`src/rtl/seq_det_sched.sv`:
```
// Round-robin front end that shares one serial 10110 detector among NREQ requesters.
// Each granted word is flushed MSB-first through the detector and its hits are counted.
module seq_det_sched #(
  parameter int NREQ   = 4,
  parameter int WORD_W = 8,
  parameter int ID_W   = $clog2(NREQ),
  parameter int CNT_W  = $clog2(WORD_W) + 1
) (
  input  logic                   clk,
  input  logic                   reset_n,
  input  logic [NREQ-1:0]        req,
  input  logic [NREQ*WORD_W-1:0] req_data,
  output logic [NREQ-1:0]        gnt,
  output logic                   det_clr,
  output logic                   det_idata,
  output logic                   det_data_en,
  input  logic                   det_seqen,
  output logic                   done,
  output logic [ID_W-1:0]        done_id,
  output logic [CNT_W-1:0]       hit_cnt
);

  // state   | meaning
  // IDLE    | sample req, pick next requester round-robin
  // CLR     | one-cycle flush of the detector
  // SHIFT   | WORD_W bits presented to the detector
  // DRAIN   | catch the hit produced by the last bit
  // DONE    | completion pulse, grant released on exit
  localparam logic [2:0] S_IDLE  = 3'd0;
  localparam logic [2:0] S_CLR   = 3'd1;
  localparam logic [2:0] S_SHIFT = 3'd2;
  localparam logic [2:0] S_DRAIN = 3'd3;
  localparam logic [2:0] S_DONE  = 3'd4;

  localparam logic [CNT_W-1:0] LAST_BIT = CNT_W'(WORD_W - 1);

  logic [2:0]        state_q, state_d;
  logic [ID_W-1:0]   ptr_q;
  logic [WORD_W-1:0] shreg_q;
  logic [CNT_W-1:0]  bit_cnt_q;
  logic [CNT_W-1:0]  acc_q;
  logic [NREQ-1:0]   gnt_q;
  logic              det_clr_q;
  logic              det_en_q;
  logic              done_q;
  logic [ID_W-1:0]   done_id_q;
  logic [CNT_W-1:0]  hit_cnt_q;

  logic              sel_found;
  logic [ID_W-1:0]   sel_idx;
  logic              hit_inc;

  always_comb begin
    logic [ID_W-1:0] cand;
    cand      = '0;
    sel_found = 1'b0;
    sel_idx   = ptr_q;
    // search starts one past the last winner so every requester gets a turn
    for (int k = 1; k <= NREQ; k++) begin
      cand = ID_W'((int'(ptr_q) + k) % NREQ);
      if (!sel_found && req[cand]) begin
        sel_found = 1'b1;
        sel_idx   = cand;
      end
    end

    state_d = state_q;
    case (state_q)
      S_IDLE:  if (sel_found) state_d = S_CLR;
      S_CLR:   state_d = S_SHIFT;
      S_SHIFT: if (bit_cnt_q == LAST_BIT) state_d = S_DRAIN;
      S_DRAIN: state_d = S_DONE;
      S_DONE:  state_d = S_IDLE;
      default: state_d = S_IDLE;
    endcase
  end

  // a match seen while the first bit is presented belongs to the flush, not this job
  assign hit_inc = det_seqen &&
                   (((state_q == S_SHIFT) && (bit_cnt_q != '0)) || (state_q == S_DRAIN));

  always_ff @(posedge clk or negedge reset_n) begin
    if (!reset_n) begin
      state_q   <= S_IDLE;
      ptr_q     <= ID_W'(NREQ - 1);
      shreg_q   <= '0;
      bit_cnt_q <= '0;
      acc_q     <= '0;
      gnt_q     <= '0;
      det_clr_q <= 1'b0;
      det_en_q  <= 1'b0;
      done_q    <= 1'b0;
      done_id_q <= '0;
      hit_cnt_q <= '0;
    end else begin
      state_q   <= state_d;
      det_clr_q <= (state_d == S_CLR);
      det_en_q  <= (state_d == S_SHIFT);
      done_q    <= (state_d == S_DONE);
      if (hit_inc) acc_q <= acc_q + CNT_W'(1);

      case (state_q)
        S_IDLE: begin
          if (sel_found) begin
            shreg_q   <= req_data[sel_idx*WORD_W +: WORD_W];
            gnt_q     <= NREQ'(1) << sel_idx;
            ptr_q     <= sel_idx;
            acc_q     <= '0;
            bit_cnt_q <= '0;
          end
        end
        S_SHIFT: begin
          shreg_q   <= {shreg_q[WORD_W-2:0], 1'b0};
          bit_cnt_q <= bit_cnt_q + CNT_W'(1);
        end
        S_DRAIN: begin
          done_id_q <= ptr_q;
          hit_cnt_q <= acc_q + CNT_W'(det_seqen);
        end
        S_DONE: gnt_q <= '0;
        default: ;
      endcase
    end
  end

  assign gnt         = gnt_q;
  assign det_clr     = det_clr_q;
  assign det_idata   = shreg_q[WORD_W-1];
  assign det_data_en = det_en_q;
  assign done        = done_q;
  assign done_id     = done_id_q;
  assign hit_cnt     = hit_cnt_q;

endmodule

```
`config.mk`:
```
export PLATFORM = asap7
export DESIGN_NAME = seq_det_sched
export DESIGN_NICKNAME = d
export VERILOG_FILES = /design/src/rtl/seq_det_sched.sv
export SDC_FILE = /design/constraint.sdc
export NUM_CORES = 1
export LEC_CHECK = 0
export ABC_AREA = 1
export BUFFER_PORTS_ARGS = -buffer_cell BUFx4_ASAP7_75t_R
export CORE_MARGIN = 0.5
export CORE_UTILIZATION = 45
export CORNER = BC
export DETAILED_ROUTE_END_ITERATION = 7
export PLACE_DENSITY = 0.69
export SLEW_MARGIN = 5
export SYNTH_ARGS = -nofsm -noshare
export SYNTH_HDL_FRONTEND = slang
export SYNTH_SLANG_ARGS = --single-unit
```
`constraint.sdc`:
```
# times in ps, capacitances in fF
create_clock -name clk -period 236 [get_ports clk]
set_clock_uncertainty 15 [all_clocks]
set_input_delay 11.8 -clock clk [delete_from_list [all_inputs] [get_ports clk]]
set_output_delay 11.8 -clock clk [all_outputs]
set_load 1 [all_outputs]
```
==> results of run 1 <==
==> critical path, stage by stage, from the launching register on <==
cell	delay (ps)
DFFASRHQNx1_ASAP7_75t_R	50
BUFx6f_ASAP7_75t_R	21
BUFx3_ASAP7_75t_R	15
OAI21x1_ASAP7_75t_R	13
NOR2x1_ASAP7_75t_R	14
AOI21x1_ASAP7_75t_R	19
OAI21x1_ASAP7_75t_R	16
NAND2x2_ASAP7_75t_R	18
BUFx6f_ASAP7_75t_R	19
NAND2x1_ASAP7_75t_R	8
NAND2x1_ASAP7_75t_R	9
OAI21x1_ASAP7_75t_R	8
OAI21x1_ASAP7_75t_R	10
==> cell families after synthesis <==
family / count (synthesis) / synth area share
AOI/OAI and AO/OA: 69 / 0.231
xor gates and xnor gates: 4 / 0.0182
buffers and inverters: 55 / 0.0952
DFF: 33 / 0.348
other: 1 / 0.00122
and+or+nand+nor: 111 / 0.307
==> state kept, by name (all words and copies together) (netlist names) <==
signal / flops
det_clr: 1
acc_q: 4
shreg_q: 8
bit_cnt_q: 4
ptr_q: 2
done_id: 2
gnt: 4
state_q: 2
hit_cnt: 4
det_data_en: 1
done: 1
==> cell type report <==
type,count,area share
well taps,64,0.0354
inverters,45,0.0398
tie cells,33,0.0274
repair buffers,138,0.249
clock buffers,8,0.0171
flip-flops and latches,33,0.237
multi-input cells,184,0.394
==> worst max-delay path by stage <==
stage                        start         end
final                     ptr_q[0]  shreg_q[5]
after global routing      ptr_q[0]  shreg_q[5]
after CTS                 ptr_q[0]  shreg_q[5]
after detailed placement  ptr_q[0]  shreg_q[6]
after global placement    ptr_q[0]  shreg_q[6]
after floorplan           ptr_q[0]  shreg_q[6]
==> repair_timing <==
item / CTS / global route
pin swaps: 14 / 18
cloned: 2 / 0
endpoints found under the hold margin: 45 / 3
setup buffers: 7 / 1
hold buffers: 44 / 3
setup endpoints to repair: 21 / 22
gates resized for setup: 18 / 6
==> through the flow <==
stage	instances	hold WS (ps)	setup slack (ps)	util
floorplan	305	-29.0	-17.0	-
detailed placement	440	9.78	-15.8	0.607
global route	505	0.194	-26.3	0.689
finish	505	-1.25	-19.1	0.689
global placement	440	9.79	-12.3	0.607
CTS	501	0.0603	-18.5	0.681
==> layer usage <==
layer | global-route usage | share of wire | wire length (um) | vias up
M7 | 0 | 0 | 0 | -
M1 | - | - | - | 1189
M6 | 0 | 0 | 0 | 0
M4 | 0.0228 | 0.070 | 51 | 34
M5 | 0.0297 | 0.037 | 27 | 0
M3 | 0.206 | 0.53 | 387 | 152
M2 | 0.207 | 0.36 | 260 | 1566
==> cell usage in the layout, fill, tap and decap left out, types with 2 or more instances in the layout <==
cell | Yosys | routed
TIEHIx1_ASAP7_75t_R | 1 | 33
XNOR2x2_ASAP7_75t_R | 2 | 2
NOR2x2_ASAP7_75t_R | 3 | 5
OA21x2_ASAP7_75t_R | 4 | 4
NAND2x1_ASAP7_75t_R | 42 | 31
OR3x1_ASAP7_75t_R | 2 | 2
AO21x1_ASAP7_75t_R | 14 | 14
AND3x1_ASAP7_75t_R | 27 | 26
BUFx2_ASAP7_75t_R | 4 | 53
INVx2_ASAP7_75t_R | 2 | 2
AOI21x1_ASAP7_75t_R | 7 | 7
BUFx3_ASAP7_75t_R | 1 | 22
AOI211x1_ASAP7_75t_R | 8 | 8
INVx1_ASAP7_75t_R | 42 | 41
NAND2x2_ASAP7_75t_R | 9 | 20
BUFx4_ASAP7_75t_R | 0 | 52
BUFx6f_ASAP7_75t_R | 1 | 17
AOI22x1_ASAP7_75t_R | 7 | 7
OAI21x1_ASAP7_75t_R | 23 | 23
BUFx12_ASAP7_75t_R | 0 | 2
AND2x2_ASAP7_75t_R | 3 | 3
NAND3x1_ASAP7_75t_R | 2 | 2
AO22x1_ASAP7_75t_R | 3 | 3
NOR2x1_ASAP7_75t_R | 18 | 16
AO32x1_ASAP7_75t_R | 3 | 3
DFFASRHQNx1_ASAP7_75t_R | 33 | 33
==> synth_stat cells (all sizes together) <==
library cell | n | share of area
NAND2 | 51 | 0.14
INV | 45 | 0.057
DFFASRHQN | 33 | 0.35
AND3 | 27 | 0.066
OAI21 | 23 | 0.075
NOR2 | 21 | 0.056
AO21 | 14 | 0.034
BUF | 10 | 0.038
AOI211 | 8 | 0.039
AOI21 | 7 | 0.023
AOI22 | 7 | 0.028
OA21 | 4 | 0.011
AND2 | 3 | 0.0073
AO22 | 3 | 0.011
AO32 | 3 | 0.0097
NAND3 | 3 | 0.017
NOR3 | 2 | 0.013
OR3 | 2 | 0.0049
XNOR2 | 2 | 0.0089
XOR2 | 2 | 0.0093
OR2 | 1 | 0.0024
OR4 | 1 | 0.0028
TIEHI | 1 | 0.0012
==> impl_metrics.csv, run 1 <==
group,metric,value,unit
setup_path,cp.required,245,ps
final_layout,antenna_cells_inserted,0,
clock_network,cts_max_level,2,
run,drv_cap,0,
timing,time_the_final_worst_path_needs_with_i_o_delays_and_setup,255,ps
yosys,yosysWarningCount,1,
yosys,synthesis.instances,273,
timing,final-hold-violation-count,1,
die,fp.dieArea,98.8,um2
yosys,yosysSeqAreaShare,0.348,
die,placement_rows,32,
final_layout,share_of_final_layout_standard_cells_stronger_than_drive_strength_1,0.429,
status,failed_checks,"negative hold slack, negative setup slack",
yosys,post_synth_instance_area,36.0,um2
clock_network,clk_transition_reported_paths,23,ps
grt,grt_pass1_vias,2903,
routing,route.final.wire_length,726,um
timing,fmaxAchievable,3920,MHz
clock_network,clk_latency,39,ps
clock_network,clockBufferDepth,2,
place,io_buffer_count,52,
status,status,"finished with violations",
timing,fin_setup_tns,-232,ps
yosys,syn_area_per_cell,0.132,um2
routing,antenna_left,0,
setup_path,r2r_end,"shreg_q[5]",
die,placeableCoreArea,76.5,um2
final_layout,area_used_by_multi_input_combinational_logic,20.8,um2
worst_hold_path,worst_min_path_class,"in -> async",
routing,initialDrtViolationCount,69,
timing,post-route-period-util,1.08,
setup_path,critical_path_arrival,264,ps
grt,grt_start_max_net_pins,34,
setup_path,cp_max_fo,8,
final_layout,nFillCells,412,
setup_path,critical_path_class,"reg -> reg",
timing,whs,-1.25,ps
setup_path,critPathLaunchType,"flop",
die,initial_core_util,0.470,
routing,via_count,2941,
place,place_hpwl,521,um
timing,worst-slew-pin-transition,121,ps
timing,final.setup.worst_slack,-19.1,ps
final_layout,num-nets-final,479,
routing,via_per_inst,5.82,
routing,drt_pre_antenna_iters,3,
final_layout,area_growth,46.6,%
timing,slew_headroom,0.623,
setup_path,reg2regPathDepth,12,
timing,grt_setup_unrepaired,"yes",
clock_network,root_buffer,"BUFx2_ASAP7_75t_R",
clock_network,tritoncts,"done",
timing,timing_max_transition_violations_final,0,
die,floorplan.die.height,9.94,um
yosys,ys_types,35,
yosys,synth_seq_cells,33,
die,io_pins,53,
routing,route.detailed.wl_per_inst,1.44,um
final_layout,final_design_area_no_fill,52.7,um2
timing,finalSetupViolCount,21,
grt,grt.overflow.total,0,
die,chipWidth,9.94,um
routing,post-route-drc-count,0,
setup_path,cp-end-kind,"flop",
final_layout,register_area,12.5,um2
setup_path,register_to_register_path_setup_slack,-19,ps
grt,groute.usage.overall,0.0962,
place,gp_congestion,0.540,
grt,grt_pass1_wl,1.22,mm
setup_path,critical_path.reg2reg.startpoint,"ptr_q[0]",
clock_network,numCtsBuffers,5,
place,dpl-instance-area,46.4,um2
clock_network,clock_sinks,33,
Power of run 1 is not shown: default switching activity piles up to over one toggle a cycle in this logic, so the estimate is an artifact.
==> run 2, diff against run 1 <==
--- a/config.mk
+++ b/config.mk
@@ -7,10 +7,12 @@
 export LEC_CHECK = 0
 export ABC_AREA = 1
 export BUFFER_PORTS_ARGS = -buffer_cell BUFx4_ASAP7_75t_R
+export CORE_ASPECT_RATIO = 1.2
 export CORE_MARGIN = 0.5
 export CORE_UTILIZATION = 45
 export CORNER = BC
 export DETAILED_ROUTE_END_ITERATION = 7
+export MAX_ROUTING_LAYER = M5
 export PLACE_DENSITY = 0.69
 export SLEW_MARGIN = 5
 export SYNTH_ARGS = -nofsm -noshare
==> run 2 against run 1 <==
Compared with the run above:
- the flow finishes with violations (negative setup slack)
- setup slack lost 0.63 ps
- highest routed layer unchanged
- fmax down 0.25%
- critical path depth decreased by 1
- clock-buffer cell count stayed put
- final cell count increased by 0.59%
- wire length up 2.1%
- first-iteration DRC count is 19% lower
- global-route usage increased by 3.4 points
- die area about the same
==> impl_metrics.csv, run 2 (same netlist as run 1, synthesis figures left out) <==
group,metric,value,unit
status,status,"finished with violations",
status,failed_checks,"negative setup slack",
clock_network,clk_latency,39,ps
setup_path,worstSetupPathDepth,11,
clock_network,root_buffer,"BUFx2_ASAP7_75t_R",
setup_path,timing.critical_path.slowest_cell_delay,52,ps
grt,grt_start_max_net_pins,34,
grt,grt.overflow.total,0,
final_layout,largest_register,"shreg_q",
routing,via_count,2891,
clock_network,numCtsBuffers,5,
timing,grt_setup_unrepaired,"yes",
final_layout,area_growth,43.9,%
routing,drt_pre_antenna_iters,2,
setup_path,register_to_register_path_setup_slack,-20,ps
die,floorplan.die.height,10.8,um
place,gp_congestion,0.569,
timing,finalSetupViolCount,23,
setup_path,cp-end-kind,"flop",
setup_path,r2r_end,"shreg_q[4]",
final_layout,post_layout_nonfiller_instances,508,
setup_path,path_cells,"BUFx6f > BUFx4f > NAND2x1 > AOI21x1 > NOR2x1 > NAND2x2 > NAND3x2 > BUFx6f > AND3x1 > AOI211x1 > OAI21x1",
timing,slew_headroom,0.653,
clock_network,clockBufferDepth,2,
final_layout,number_of_flip_flops_under_the_largest_register_name,8,
setup_path,reg2regPathDepth,11,
worst_hold_path,worst_min_path_class,"in -> reg",
setup_path,critPathLaunchType,"flop",
setup_path,crit_path_top_delay_cell,"DFFASRHQNx1_ASAP7_75t_R",
final_layout,layout_commonest_cell,"BUFx2_ASAP7_75t_R",
place,io_buffer_count,52,
timing,fmaxAchievable,3910,MHz
die,io_pins,53,
setup_path,critical_path_buf_inv_count,3,
routing,antenna_left,0,
timing,worst-slew-pin-transition,111,ps
run,drv_cap,0,
final_layout,num-nets-final,474,
clock_network,tritoncts,"done",
place,place_inst,450,
routing,post-route-drc-count,0,
final_layout,nFillCells,444,
final_layout,area_used_by_multi_input_combinational_logic,20.3,um2
place,place_hpwl,539,um
timing,final.setup.worst_slack,-19.7,ps
final_layout,register_area,12.5,um2
grt,groute.usage.overall,0.131,
routing,initialDrtViolationCount,56,
setup_path,critical_path_class,"reg -> reg",
final_layout,antenna_cells_inserted,0,
timing,timing_max_transition_violations_final,0,
die,initial_core_util,0.457,
routing,m3_wirelength,410,um
die,placeableCoreArea,78.7,um2
clock_network,clock_sinks,33,
timing,time_the_final_worst_path_needs_with_i_o_delays_and_setup,256,ps
clock_network,clk_transition_reported_paths,23,ps
clock_network,cts_max_level,2,
final_layout,layout_common_cells,"BUFx2_ASAP7_75t_R (53), BUFx4_ASAP7_75t_R (52), INVx1_ASAP7_75t_R (41), NAND2x1_ASAP7_75t_R (38)",
setup_path,cpLargestDelayFamily,"simple AND/OR/NAND/NOR gates",
routing,via_per_inst,5.69,
setup_path,critical_path.reg2reg.startpoint,"ptr_q[0]",
routing,route.detailed.wl_per_inst,1.46,um
die,chipWidth,9.16,um
routing,wl_m2,258,um
timing,final-hold-violation-count,0,
die,placement_rows,36,
final_layout,share_of_final_layout_standard_cells_stronger_than_drive_strength_1,0.401,
die,fp.dieArea,98.9,um2
timing,post-route-period-util,1.08,
setup_path,capturing_instance_or_port_of_the_critical_path,"shreg_q[4]",
setup_path,critical-path-top-cell-by-count,"BUFx6f_ASAP7_75t_R",
setup_path,cp.required,245,ps
routing,route.m4.wl,41,um
grt,grt_pass1_vias,2934,
setup_path,critical_path_arrival,265,ps
routing,route.final.wire_length,741,um
setup_path,cp_max_fo,15,
setup_path,setup.worst_path.start,"ptr_q[0]",
grt,grt_pass1_wl,1.27,mm
-- run 2: cell count changes in the layout (fill, tap and decap cells not counted) --
cell,before,now
NOR2x1_ASAP7_75t_R,16,18
BUFx3_ASAP7_75t_R,22,20
BUFx4f_ASAP7_75t_R,0,2
BUFx6f_ASAP7_75t_R,17,12
NAND2x1_ASAP7_75t_R,31,38
NAND2x2_ASAP7_75t_R,20,13
NOR2x2_ASAP7_75t_R,5,3
-- run 2: how the worst min path moves through the flow --
stage	startpoint	depth (start not counted)	to	slack, ps
2_1_floorplan	reset_n	0	ptr_q[0]	-29
3_3_place_gp	reset_n	1	bit_cnt_q[0]	10
3_5_place_dp	reset_n	1	det_clr	10
4_1_cts	req_data[19]	5	shreg_q[3]	0.1
5_1_grt	req_data[2]	5	shreg_q[2]	0.7
6_report	req_data[2]	5	shreg_q[2]	0.2
-- run 2: repair_timing --
action                                  4_1_cts  5_1_grt
pin swaps                                     7        2
cloned                                        1        0
resized for setup                             8        2
setup buffers                                 2        1
hold endpoints to repair                     45        0
hold buffers                                 46        0
endpoints found under the setup margin       23       24
-- run 2: final cells by class --
type	count	area share
inverters	45	0.0406
multi-input cells	184	0.391
well taps	72	0.0406
flip-flops and latches	33	0.242
clock buffers	8	0.0175
repair buffers	133	0.241
tie cells	33	0.0279
-- run 2: routing by layer --
metal	part of all wire	global-route usage
M7	0	-
M6	0	-
M5	0.040	0.0278
M4	0.055	0.0187
M3	0.55	0.231
M2	0.35	0.206
-- run 2: worst min-delay path, cell delays in order --
cell and delay (ps):
BUFx2_ASAP7_75t_R 10, BUFx4_ASAP7_75t_R 17, AND3x1_ASAP7_75t_R 12, OAI21x1_ASAP7_75t_R 9
OAI21x1_ASAP7_75t_R 6
-- run 2: stage by stage --
stage	hold WS, ps	utilization	cell area (um2)	worst slack, ps	setup TNS [ps]
2_1_floorplan	-29.0	-	37.5	-17.0	-136
3_3_place_gp	10.4	0.595	46.8	-12.7	-138
3_5_place_dp	9.82	0.595	46.8	-17.7	-226
4_1_cts	0.110	0.656	51.6	-17.7	-235
5_1_grt	0.740	0.658	51.8	-27.4	-448
6_report	0.210	0.658	51.8	-19.7	-255
Power of run 2 is left out for the same reason.
